**config.mk**
```make
export PLATFORM = ihp-sg13g2
export DESIGN_NAME = vga_pixel_timing_flat
export DESIGN_NICKNAME = d
export VERILOG_FILES = /design/src/rtl/vga_pixel_timing_if.sv /design/src/rtl/vga_pixel_timing.sv /design/src/flat_wrapper.sv
export SDC_FILE = /design/constraint.sdc
export NUM_CORES = 1
export LEC_CHECK = 0
export BUFFER_PORTS_ARGS = -buffer_cell sg13g2_buf_2
export CAP_MARGIN = 20
export CORE_UTILIZATION = 50
export CTS_BUF_LIST = sg13g2_buf_4
export CTS_CLUSTER_SIZE = 8
export DETAILED_ROUTE_END_ITERATION = 8
export GPL_ROUTABILITY_DRIVEN = 0
export PLACE_DENSITY = 0.89
export SLEW_MARGIN = 40
export SYNTH_ARGS = -nofsm -noshare
export SYNTH_HDL_FRONTEND = slang
export SYNTH_SLANG_ARGS = --single-unit
```
**constraint.sdc**
```tcl
create_clock -name clk -period 1.2 [get_ports clk]
set_input_delay 0.12 -clock clk [delete_from_list [all_inputs] [get_ports clk]]
set_output_delay 0.12 -clock clk [all_outputs]
set_load 0.005 [all_outputs]
```
**src/rtl/vga_pixel_timing_if.sv**
```systemverilog
// Scan and sync bundle between the pixel-timing generator (master) and the
// raytracer / pin drivers (slave).
interface vga_pixel_timing_if;
  // There is no valid/ready backpressure. The slave drives enable to let the
  // scan advance. pixel_x/pixel_y are meaningful on every clk, and
  // pixel_valid marks the visible region. pix_ce marks the single clk after
  // which the scan position steps. The *_out syncs and de are retimed copies
  // intended for the pins.
  logic        enable;
  logic        pix_ce;
  logic [9:0]  pixel_x;
  logic [9:0]  pixel_y;
  logic        pixel_valid;
  logic        hsync_out;
  logic        vsync_out;
  logic        de_out;
  logic        frame_start;
  logic [15:0] frame_count;

  modport master (
    input  enable,
    output pix_ce, pixel_x, pixel_y, pixel_valid,
    output hsync_out, vsync_out, de_out, frame_start, frame_count
  );

  modport slave (
    output enable,
    input  pix_ce, pixel_x, pixel_y, pixel_valid,
    input  hsync_out, vsync_out, de_out, frame_start, frame_count
  );
endinterface

```
**src/rtl/vga_pixel_timing.sv**
```systemverilog
// VGA pixel-timing generator: clock divider, h/v scan counters, frame events
// and a programmable delay line that retimes hsync/vsync/de to the RGB path.
module vga_pixel_timing #(
  parameter int H_ACTIVE   = 640,
  parameter int H_FP       = 16,
  parameter int H_SYNC     = 96,
  parameter int H_BP       = 48,
  parameter int V_ACTIVE   = 480,
  parameter int V_FP       = 10,
  parameter int V_SYNC     = 2,
  parameter int V_BP       = 33,
  parameter int CLK_DIV    = 2,
  parameter int SYNC_DELAY = 1
) (
  input  logic               clk,
  input  logic               rst_n,
  vga_pixel_timing_if.master bus
);

  localparam int H_TOTAL = H_ACTIVE + H_FP + H_SYNC + H_BP;
  localparam int V_TOTAL = V_ACTIVE + V_FP + V_SYNC + V_BP;
  localparam int DIV_W   = (CLK_DIV > 1) ? $clog2(CLK_DIV) : 1;

  localparam logic [DIV_W-1:0] DIV_LAST = DIV_W'(CLK_DIV - 1);
  localparam logic [9:0] H_LAST    = 10'(H_TOTAL - 1);
  localparam logic [9:0] V_LAST    = 10'(V_TOTAL - 1);
  localparam logic [9:0] H_VIS_END = 10'(H_ACTIVE);
  localparam logic [9:0] V_VIS_END = 10'(V_ACTIVE);
  localparam logic [9:0] HS_START  = 10'(H_ACTIVE + H_FP);
  localparam logic [9:0] HS_END    = 10'(H_ACTIVE + H_FP + H_SYNC);
  localparam logic [9:0] VS_START  = 10'(V_ACTIVE + V_FP);
  localparam logic [9:0] VS_END    = 10'(V_ACTIVE + V_FP + V_SYNC);

  // Delay-line word layout is {hsync, vsync, de}; idle value is syncs high, de low.
  localparam logic [2:0] DLY_IDLE = 3'b110;

  logic [DIV_W-1:0] div_q, div_d;
  logic [9:0]       h_q, h_d;
  logic [9:0]       v_q, v_d;
  logic [15:0]      frame_count_q, frame_count_d;
  logic             frame_start_q, frame_start_d;

  logic             pix_ce;
  logic             h_wrap;
  logic             v_wrap;
  logic             pixel_valid;
  logic             hs_raw;
  logic             vs_raw;
  logic [2:0]       raw_word;
  logic [2:0]       dly_out;

  assign pix_ce      = bus.enable && (div_q == DIV_LAST);
  assign h_wrap      = (h_q == H_LAST);
  assign v_wrap      = (v_q == V_LAST);
  assign pixel_valid = (h_q < H_VIS_END) && (v_q < V_VIS_END);
  assign hs_raw      = !((h_q >= HS_START) && (h_q < HS_END));
  assign vs_raw      = !((v_q >= VS_START) && (v_q < VS_END));
  assign raw_word    = {hs_raw, vs_raw, pixel_valid};

  always_comb begin
    div_d         = div_q;
    h_d           = h_q;
    v_d           = v_q;
    frame_count_d = frame_count_q;
    frame_start_d = 1'b0;

    // The divider holds its phase while disabled so a stall resumes mid-pixel.
    if (bus.enable) begin
      div_d = (div_q == DIV_LAST) ? '0 : div_q + 1'b1;
    end

    if (pix_ce) begin
      if (h_wrap) begin
        h_d = '0;
        if (v_wrap) begin
          v_d           = '0;
          frame_start_d = 1'b1;
          frame_count_d = frame_count_q + 16'd1;
        end else begin
          v_d = v_q + 10'd1;
        end
      end else begin
        h_d = h_q + 10'd1;
      end
    end
  end

  always_ff @(posedge clk or negedge rst_n) begin
    if (!rst_n) begin
      div_q         <= '0;
      h_q           <= '0;
      v_q           <= '0;
      frame_count_q <= '0;
      frame_start_q <= 1'b0;
    end else begin
      div_q         <= div_d;
      h_q           <= h_d;
      v_q           <= v_d;
      frame_count_q <= frame_count_d;
      frame_start_q <= frame_start_d;
    end
  end

  // The delay line free-runs on clk so it tracks the registered RGB path,
  // which is not gated by pix_ce or enable either.
  if (SYNC_DELAY == 0) begin : g_no_delay
    assign dly_out = raw_word;
  end else begin : g_delay
    logic [2:0] dly_q [SYNC_DELAY];

    always_ff @(posedge clk or negedge rst_n) begin
      if (!rst_n) begin
        for (int i = 0; i < SYNC_DELAY; i++) begin
          dly_q[i] <= DLY_IDLE;
        end
      end else begin
        dly_q[0] <= raw_word;
        for (int i = 1; i < SYNC_DELAY; i++) begin
          dly_q[i] <= dly_q[i-1];
        end
      end
    end

    assign dly_out = dly_q[SYNC_DELAY-1];
  end

  assign bus.pix_ce      = pix_ce;
  assign bus.pixel_x     = h_q;
  assign bus.pixel_y     = v_q;
  assign bus.pixel_valid = pixel_valid;
  assign bus.hsync_out   = dly_out[2];
  assign bus.vsync_out   = dly_out[1];
  assign bus.de_out      = dly_out[0];
  assign bus.frame_start = frame_start_q;
  assign bus.frame_count = frame_count_q;

endmodule

```
**src/flat_wrapper.sv**
```systemverilog
// flat-port wrapper written by rule: the top's interface ports become plain ports
module vga_pixel_timing_flat 
#(
  parameter int H_ACTIVE   = 640,
  parameter int H_FP       = 16,
  parameter int H_SYNC     = 96,
  parameter int H_BP       = 48,
  parameter int V_ACTIVE   = 480,
  parameter int V_FP       = 10,
  parameter int V_SYNC     = 2,
  parameter int V_BP       = 33,
  parameter int CLK_DIV    = 2,
  parameter int SYNC_DELAY = 1
)
  (clk, rst_n, bus_enable, bus_pix_ce, bus_pixel_x, bus_pixel_y, bus_pixel_valid, bus_hsync_out, bus_vsync_out, bus_de_out, bus_frame_start, bus_frame_count);
  vga_pixel_timing_if bus_i ();
  input  logic clk;
  input  logic rst_n;
  input wire logic [$bits(bus_i.enable)-1:0] bus_enable;
  output wire logic [$bits(bus_i.pix_ce)-1:0] bus_pix_ce;
  output wire logic [$bits(bus_i.pixel_x)-1:0] bus_pixel_x;
  output wire logic [$bits(bus_i.pixel_y)-1:0] bus_pixel_y;
  output wire logic [$bits(bus_i.pixel_valid)-1:0] bus_pixel_valid;
  output wire logic [$bits(bus_i.hsync_out)-1:0] bus_hsync_out;
  output wire logic [$bits(bus_i.vsync_out)-1:0] bus_vsync_out;
  output wire logic [$bits(bus_i.de_out)-1:0] bus_de_out;
  output wire logic [$bits(bus_i.frame_start)-1:0] bus_frame_start;
  output wire logic [$bits(bus_i.frame_count)-1:0] bus_frame_count;
  assign bus_i.enable = bus_enable;
  assign bus_pix_ce = bus_i.pix_ce;
  assign bus_pixel_x = bus_i.pixel_x;
  assign bus_pixel_y = bus_i.pixel_y;
  assign bus_pixel_valid = bus_i.pixel_valid;
  assign bus_hsync_out = bus_i.hsync_out;
  assign bus_vsync_out = bus_i.vsync_out;
  assign bus_de_out = bus_i.de_out;
  assign bus_frame_start = bus_i.frame_start;
  assign bus_frame_count = bus_i.frame_count;
  vga_pixel_timing #(.H_ACTIVE(H_ACTIVE), .H_FP(H_FP), .H_SYNC(H_SYNC), .H_BP(H_BP), .V_ACTIVE(V_ACTIVE), .V_FP(V_FP), .V_SYNC(V_SYNC), .V_BP(V_BP), .CLK_DIV(CLK_DIV), .SYNC_DELAY(SYNC_DELAY)) u_core (.clk(clk), .rst_n(rst_n), .bus(bus_i));
endmodule
```
==> run metrics, run 1 <==
CORE AREA=6520 µm²; part of the cycle the worst path needs=1.00; Port Buffers=44; arrival time at the worst endpoint=1.31 ns; most frequent cells after synthesis=41 x dfrbpq_1, 26 x xnor2_1, 17 x nand3_1, 11 x nand2_1, 11 x nand4_1; Max Cap Viol=0; Clk Latency, worst-skew pair=0.22 ns; Post-Syn Instances=172; setup TNS=-0.00851 ns; Peak Freq=0.830 GHz; leakage=0.160 µW; FF/Latch Area=2010 µm²; 1st-iter DRT viols=48; Well Taps=0; routed wire length=6.29 mm; Worst EP required=1.31 ns; Worst Hold Path EP=u_core.div_q; number of global-route vias before repair=1619; Ant. Diodes=0; syn avg cell area=19.9 µm²; final global-route overflow total=0; P&R area growth vs syn=27.5%; number of hold buffers added after cts=0; Post-Layout Cell Count=275; synth warn=1; Synth cell types=27; failing checks=negative setup slack; Initial Util=0.526; worst slew pin tran=0.226 ns; cts bufs inserted=9; DR vias=1545; H-tree levels=3; Yosys reg bits=41; Setup-failing EPs final=2; GRT Resource Usage Total=0.0657; pins over their fanout limit=0; Antenna Violating Nets Remaining=0; FF-to-FF End=u_core.bus.frame_count[6]; CTS tree=done; Max Buffers Root-to-Sink=2; post-synthesis cell area=3430 µm²; die area=13900 µm²; R2R depth=7; clk sink count=41; Placed Cells=254; status=finished with violations; worst reg2reg startpoint=u_core.bus.pixel_y[8]; worst slack at placement=-0.0687 ns; die width=118 µm; post-DR wirelength/cell=22.9 µm; crit-path max FO=7; fin crit period=1.21 ns; HPWL after DPL=4.91 mm; power density cells=668 nW/µm²; Slew Viols, Final=0; Setup Skew=0.00235 ns; largest area contributor in the netlist=dfrbpq_1; initial antenna violation count=0; sequential fraction of the synthesis area=0.586; Synth area leaders=dfrbpq_1 59%, xnor2_1 11%, nand3_1 4.5%; num ports=45; Relative slew margins=0.910; Critical Path Start Type=flip-flop; Via density=5.62; peak supply drop=0.0189 V; synthesized net count=175; drt pass-1 iters=4; Cell Rows=21; Vert. Die Dim=118 µm; CP Launch Point=u_core.bus.pixel_y[8]; fin nets=273; WHS Path Cells=2; share of the synthesized area in the top cell type=0.586; pin count of the biggest net entering global routing=9; Hold Startpoint=bus_enable; Fin. Hold Viols=0; fillers=315; multi-input logic area=1350 µm²; unrepaired setup endpoints after global routing=true; CP Capture Type=flip-flop; hold crit path type=input pin to flip-flop; clock root buffer=buf_4; layout cell share with drive strength beyond 1=0.262; most frequent cell after synthesis=dfrbpq_1; critical path class=flip-flop to flip-flop; Primary FF master, synth=dfrbpq_1; DRC=0; Reg clk slew, reported paths=0.04 ns; Final WS setup=-0.00500 ns; FF-to-FF setup slack=-0.005 ns; first-pass GRT wire length=10.2 mm
[flip-flops by register name, indices dropped and copies added (netlist names)]
signal	flops
u_core.bus.frame_count	16
u_core.bus.frame_start	1
u_core.bus.pixel_x	10
u_core.bus.pixel_y	10
u_core.div_q	1
u_core.dly_out	3
[placed cells by master (no fill, tap or decap), drive strengths merged]
cell type  synthesis  layout
xnor2             26      26
a21o               1       1
nand2             11      11
and3               3       3
nand2b             2       2
nand3             17      17
xor2               6       6
nand4             11      11
buf                3      99
mux2               2       2
o21ai              2       2
nor4               4       4
a21oi              5       5
and2               8       8
nand3b             1       1
dfrbpq            41      41
inv               10      17
nor3               5       5
or2                2       2
and4               2       2
nor2               9       9
a221oi             1       1
[through the flow]
step	area (µm²)	hold WS (ns)	utilization	total power [µW]
4_1_cts	4310	0.0397	0.661	2930
2_1_floorplan	3430	0.193	-	2160
3_3_place_gp	4090	0.276	0.627	2330
6_report	4370	0.0464	0.671	2920
5_1_grt	4370	0.0425	0.671	3030
3_5_place_dp	4090	0.275	0.627	2340
[layout make-up]
type / instances / area share
inverter: 10 / 0.0125
sequential: 41 / 0.460
clock inverter: 7 / 0.00872
multi-input combinational: 118 / 0.308
timing repair buffer: 90 / 0.181
clock buffer: 9 / 0.0299
[where the power goes]
part           switching [µW]  internal [µW]
Clock                     314            293
Combinational             158            150
Sequential               29.1           1970
[how the worst max path moves through the flow]
stage | to | slack [ns] | cells past startpoint
6_report | u_core.bus.frame_count[6] | -0.005 | 7
3_5_place_dp | u_core.bus.frame_count[6] | -0.07 | 7
3_3_place_gp | u_core.bus.frame_count[3] | 0.02 | 7
4_1_cts | u_core.bus.frame_count[6] | -0.009 | 7
2_1_floorplan | u_core.bus.frame_count[3] | 0.06 | 6
5_1_grt | u_core.bus.frame_count[10] | -0.07 | 7
[cell families (layout without fill, tap and decap cells)]
family / count (synthesis) / in the layout / share of synthesized area
simple gates: 75 / 75 / 0.213
flops: 41 / 41 / 0.586
xor+xnor: 32 / 32 / 0.136
buf+inv: 13 / 116 / 0.0281
compound gates: 9 / 9 / 0.0265
mux: 2 / 2 / 0.0106
[layer usage]
layer	up-vias	wire length (µm)	track usage
Metal5	-	0	0
Metal4	0	173	0.00309
Metal3	36	2680	0.100
Metal2	681	3430	0.169
Metal1	828	-	-
[worst max-delay path, stage by stage (launching register included)]
cell and delay [ns]:
dfrbpq_1 0.18, nand2b_1 0.10, nor4_2 0.15, buf_2 0.11, and4_2 0.20, buf_8 0.10
nand4_1 0.12, xnor2_1 0.12
[timing repair]
action / 4_1_cts / 5_1_grt
setup buffers: 1 / 4
resized for setup: 7 / 9
pin swaps: 1 / 8
endpoints found under the setup margin: 11 / 16
Power figures use the tool's default switching activity.
==> inputs of run 2 (changes only) <==
PLACE_DENSITY = 0.86   (was 0.89)
clock period = 1.5 ns   (was 1.2 ns; I/O delays follow)
==> run metrics, run 2 (synthesis results as in run 1) <==
status=finished clean; Max Cap Viol=0; leakage=0.176 µW; critical path class=flip-flop to flip-flop; WHS Path Cells=2; Internal Pwr Total=1910 µW; first-pass GRT wire length=9.41 mm; Setup-failing EPs final=0; FF/Latch Area=2010 µm²; Vert. Die Dim=118 µm; post-DR wirelength/cell=24.1 µm; switching power share of the total=0.169; Reg clk slew, reported paths=0.05 ns; most common cell after layout, fill and taps aside=buf_2; Comb pwr share=0.073; Metal4 WL=81 µm; clk sink count=41; Post-Layout Cell Count=243; Clock power frac=0.210; Critical Path Start Type=flip-flop; setup TNS=0 ns; Worst EP required=1.61 ns; Well Taps=0; Final WS setup=0.137 ns; most frequent cells in the layout=47 x buf_2, 41 x dfrbpq_1, 26 x xnor2_1, 17 x inv_1, 17 x nand3_1; H-tree levels=3; Cell Rows=21; number of hold buffers added after cts=0; Antenna Violating Nets Remaining=0; CTS tree=done; unrepaired setup endpoints after global routing=false; 1st-iter DRT viols=75; Via density=5.91; routed wire length=5.87 mm; fin util=0.625; fin nets=241; P&R area growth vs syn=19.0%; worst slack at placement=0.0815 ns; fillers=324; P_sw=389 µW; fin crit period=1.36 ns; worst reg2reg startpoint=u_core.bus.pixel_y[4]; Port Buffers=44; power density cells=564 nW/µm²; Initial Util=0.526; CORE AREA=6520 µm²; layout cell share with drive strength beyond 1=0.263; Clk Latency, worst-skew pair=0.23 ns; Worst Hold Path EP=u_core.div_q; hold crit path type=input pin to flip-flop; top sig layer=Metal4; die width=118 µm; worst slew pin tran=0.244 ns; Slew Viols, Final=0; part of the cycle the worst path needs=0.909; FF-to-FF setup slack=0.14 ns; cts bufs inserted=9; crit-path max FO=8; Ant. Diodes=0; Setup Skew=0.00873 ns; Max Buffers Root-to-Sink=2; GRT Resource Usage Total=0.0613; initial antenna violation count=0; FF-to-FF End=u_core.bus.frame_count[3]; drt pass-1 iters=4; DRC=0; number of global-route vias before repair=1482; multi-input logic area=1340 µm²; Metal2 Wirelength=3.18 mm; HPWL after DPL=4.40 mm; DR vias=1436; WL Metal3=2.60 mm; Hold Startpoint=bus_enable; pin count of the biggest net entering global routing=9; clock root buffer=buf_4; CP Capture Type=flip-flop; Seq pwr share=0.717; Placed Cells=225; num ports=45; placed cell areas=3870 µm²; number of flip-flops in the largest register=16; Peak Freq=0.733 GHz; arrival time at the worst endpoint=1.47 ns; R2R depth=6; pins over their fanout limit=0; peak supply drop=0.00897 V; final instance area=4080 µm²; Fin. Hold Viols=0; die area=13900 µm²; final global-route overflow total=0; Relative slew margins=0.903
[run 2: critical path: stages (launching register included)]
cell and delay, ns:
dfrbpq_1 0.23, nand2b_1 0.14, nor4_2 0.18, and4_2 0.28
buf_2 0.15, nand4_1 0.15, xnor2_1 0.12
[run 2: layout make-up]
cell class                      instances  area share
Sequential cell                        41       0.493
Multi-Input combinational cell        118       0.328
Timing Repair Buffer                   58       0.124
Clock buffer                            9      0.0321
Inverter                               10      0.0134
Clock inverter                          7     0.00935
[run 2: power groups by stage]
stage          logic [µW]  clock network [µW]  registers [µW]
6_report              168                 482            1650
5_1_grt               188                 540            1650
4_1_cts               167                 494            1650
3_5_place_dp          167                   0            1670
3_3_place_gp          167                   0            1660
2_1_floorplan        74.6                   0            1650
[run 2: worst max path at each step]
stage,start,end,slack (ns),cells past startpoint
floorplan,u_core.bus.pixel_x[8],u_core.bus.frame_count[3],0.36,6
global placement,bus_enable,u_core.bus.frame_count[3],0.16,7
detailed placement,u_core.bus.pixel_x[0],u_core.bus.frame_count[3],0.08,6
CTS,u_core.bus.pixel_x[0],u_core.bus.frame_count[3],0.06,6
global route,u_core.bus.pixel_x[0],u_core.bus.frame_count[3],0.05,7
finish,u_core.bus.pixel_y[4],u_core.bus.frame_count[3],0.14,6
[run 2: stage by stage]
| stage | power, µW | hold slack (ns) |
|---|---|---|
| after floorplan | 1730 | 0.223 |
| after global placement | 1830 | 0.273 |
| after detailed placement | 1830 | 0.275 |
| after CTS | 2310 | 0.0705 |
| after global routing | 2380 | 0.0585 |
| final | 2300 | 0.0801 |
[run 2: repair_timing]
| action | 4_1_cts | 5_1_grt |
|---|---|---|
| setup buffers | 0 | 2 |
| resized for setup | 0 | 3 |
| endpoints found under the setup margin | 0 | 10 |
[run 2: metal layers]
metal,vias up,track usage
Metal1,759,-
Metal2,650,0.160
Metal3,27,0.0941
Metal4,0,0
Metal5,-,0
==> inputs of run 3 (changes only) <==
ABC_AREA = 1   (was not set)
==> run metrics, run 3 <==
Placed Cells=237; DR vias=1437; Slew Viols, Final=0; Antenna Violating Nets Remaining=0; most frequent cells in the layout=46 x buf_2, 39 x dfrbpq_1, 35 x inv_1, 20 x buf_1, 17 x xnor2_1; share of the synthesized area in the top cell type=0.607; Setup-failing EPs final=0; layout cell share with drive strength beyond 1=0.284; Via density=5.44; fin nets=262; most frequent cells after synthesis=41 x dfrbpq_1, 28 x inv_1, 17 x xnor2_1, 14 x nand2_1, 14 x nor2_1; number of global-route vias before repair=1485; post-synthesis cell area=3310 µm²; Post-Syn Instances=182; Worst path slowest cell=dfrbpq_1; Clk Latency, worst-skew pair=0.22 ns; Worst Hold Path EP=u_core.div_q; largest area contributor in the netlist=dfrbpq_1; most frequent cell after synthesis=dfrbpq_1; num ports=45; CTS tree=done; die width=116 µm; Port Buffers=44; CP Launch Point=u_core.bus.pixel_x[1]; first-pass GRT wire length=9.36 mm; syn avg cell area=18.2 µm²; clk sink count=41; Critical Path Start Type=flip-flop; R2R depth=10; Primary FF master, synth=dfrbpq_1; Max Buffers Root-to-Sink=2; P&R area growth vs syn=23.1%; pin count of the biggest net entering global routing=9; worst slew pin tran=0.287 ns; fin crit period=1.39 ns; Synth area leaders=dfrbpq_1 61%, xnor2_1 7.5%, inv_1 4.6%; worst reg2reg startpoint=u_core.bus.pixel_x[1]; pins over their fanout limit=0; GRT Resource Usage Total=0.0617; Initial Util=0.514; H-tree levels=3; Vert. Die Dim=116 µm; DRC=0; routed wire length=5.74 mm; sequential fraction of the synthesis area=0.607; critical path class=flip-flop to flip-flop; Peak Freq=0.721 GHz; crit path cell chain=inv_2 > nor3_2 > nand2_2 > nor2_2 > nand2_2 > nor2b_2 > nand3_1 > nor3_2 > nand3_1 > xnor2_1; drt pass-1 iters=4; crit path buf inv count=1; Well Taps=0; number of flip-flops in the largest register=16; largest stage delay on the critical path=0.21 ns; fillers=317; Yosys reg bits=41; cts bufs inserted=9; placed cell areas=3790 µm²; Post-Layout Cell Count=264; WHS Path Cells=2; FF-to-FF setup slack=0.11 ns; CP Capture Type=flip-flop; synthesized net count=185; part of the cycle the worst path needs=0.924; final instance area=4080 µm²; arrival time at the worst endpoint=1.49 ns; Synth cell types=22; Cell Rows=21; Relative slew margins=0.886; 1st-iter DRT viols=77; worst slack at placement=-0.0419 ns; most common cell after layout, fill and taps aside=buf_2; post-DR wirelength/cell=21.8 µm; Hold Startpoint=bus_enable; CP delay by family, top=simple AND/OR/NAND/NOR gates; clock root buffer=buf_4; die area=13500 µm²; Max Cap Viol=0; status=finished clean; final global-route overflow total=0; Worst EP required=1.60 ns; Reg clk slew, reported paths=0.04 ns; initial antenna violation count=0; Final WS setup=0.113 ns; peak supply drop=0.00306 V; crit-path max FO=6; leakage=0.171 µW; power density cells=563 nW/µm²; Fin. Hold Viols=0; CORE AREA=6440 µm²; Setup Skew=0.00515 ns; synth warn=1; setup TNS=0 ns; hold crit path type=input pin to flip-flop; FF-to-FF End=u_core.bus.frame_count[15]; fin util=0.633; HPWL after DPL=4.43 mm; Ant. Diodes=0
-- run 3: cell types whose count changed after synthesis, sizes merged, moves of 7 or more --
| cell | previous run | this run |
|---|---|---|
| and2 | 8 | 1 |
| inv | 10 | 31 |
| nand2 | 11 | 18 |
| nand3 | 17 | 6 |
| nor2 | 9 | 16 |
| nor3 | 5 | 17 |
| xnor2 | 26 | 17 |
-- run 3: cells by family after synthesis --
family / synth area share
flip-flops: 0.607
AO/OA/AOI/OAI: 0.0438
buffers and inverters: 0.0526
AND/OR/NAND/NOR: 0.205
XOR/XNOR: 0.0921
-- run 3: through the flow --
stage	total power, µW	hold WS [ns]
after floorplan	1710	0.223
after CTS	2300	0.0905
final	2290	0.0965
after global routing	2380	0.0806
after global placement	1820	0.269
after detailed placement	1830	0.285
-- run 3: worst register-to-register path: cells and delay by family (launching register included) --
family	cells	stage delay [ns]
DFF	1	0.21
xor gates and xnor gates	1	0.11
and+or+nand+nor	8	0.90
buffers and inverters	1	0.05
-- run 3: routing by layer --
metal / share of wire / track usage / wire length, µm
Metal5: 0 / 0 / 0
Metal4: 0.018 / 0 / 104
Metal3: 0.44 / 0.0980 / 2560
Metal2: 0.54 / 0.156 / 3080
-- run 3: cell type report --
type                    count  area (µm²)  area share
flip-flops and latches     41        2010       0.494
multi-input cells         110        1160       0.284
repair buffers             66         562       0.138
inverters                  31         174      0.0427
clock buffers               9         131      0.0321
clock inverters             7        38.1     0.00935
-- run 3: how the worst max path moves through the flow --
stage,to,cells past startpoint
floorplan,u_core.bus.frame_count[14],10
global placement,u_core.bus.frame_count[15],8
detailed placement,u_core.bus.frame_count[15],8
CTS,u_core.bus.frame_count[15],8
global route,u_core.bus.frame_count[15],9
finish,u_core.bus.frame_count[15],10
-- run 3: power breakdown --
group          total, µW  internal, µW  switching [µW]
Combinational        206          96.2             109
Clock                482           234             248
Sequential          1610          1550            51.9
-- run 3: what timing repair did --
action / 4_1_cts / 5_1_grt
pin swaps: 4 / 6
setup buffers: 3 / 8
hold buffers: 0 / 0
resized for setup: 1 / 5
setup endpoints to repair: 3 / 8
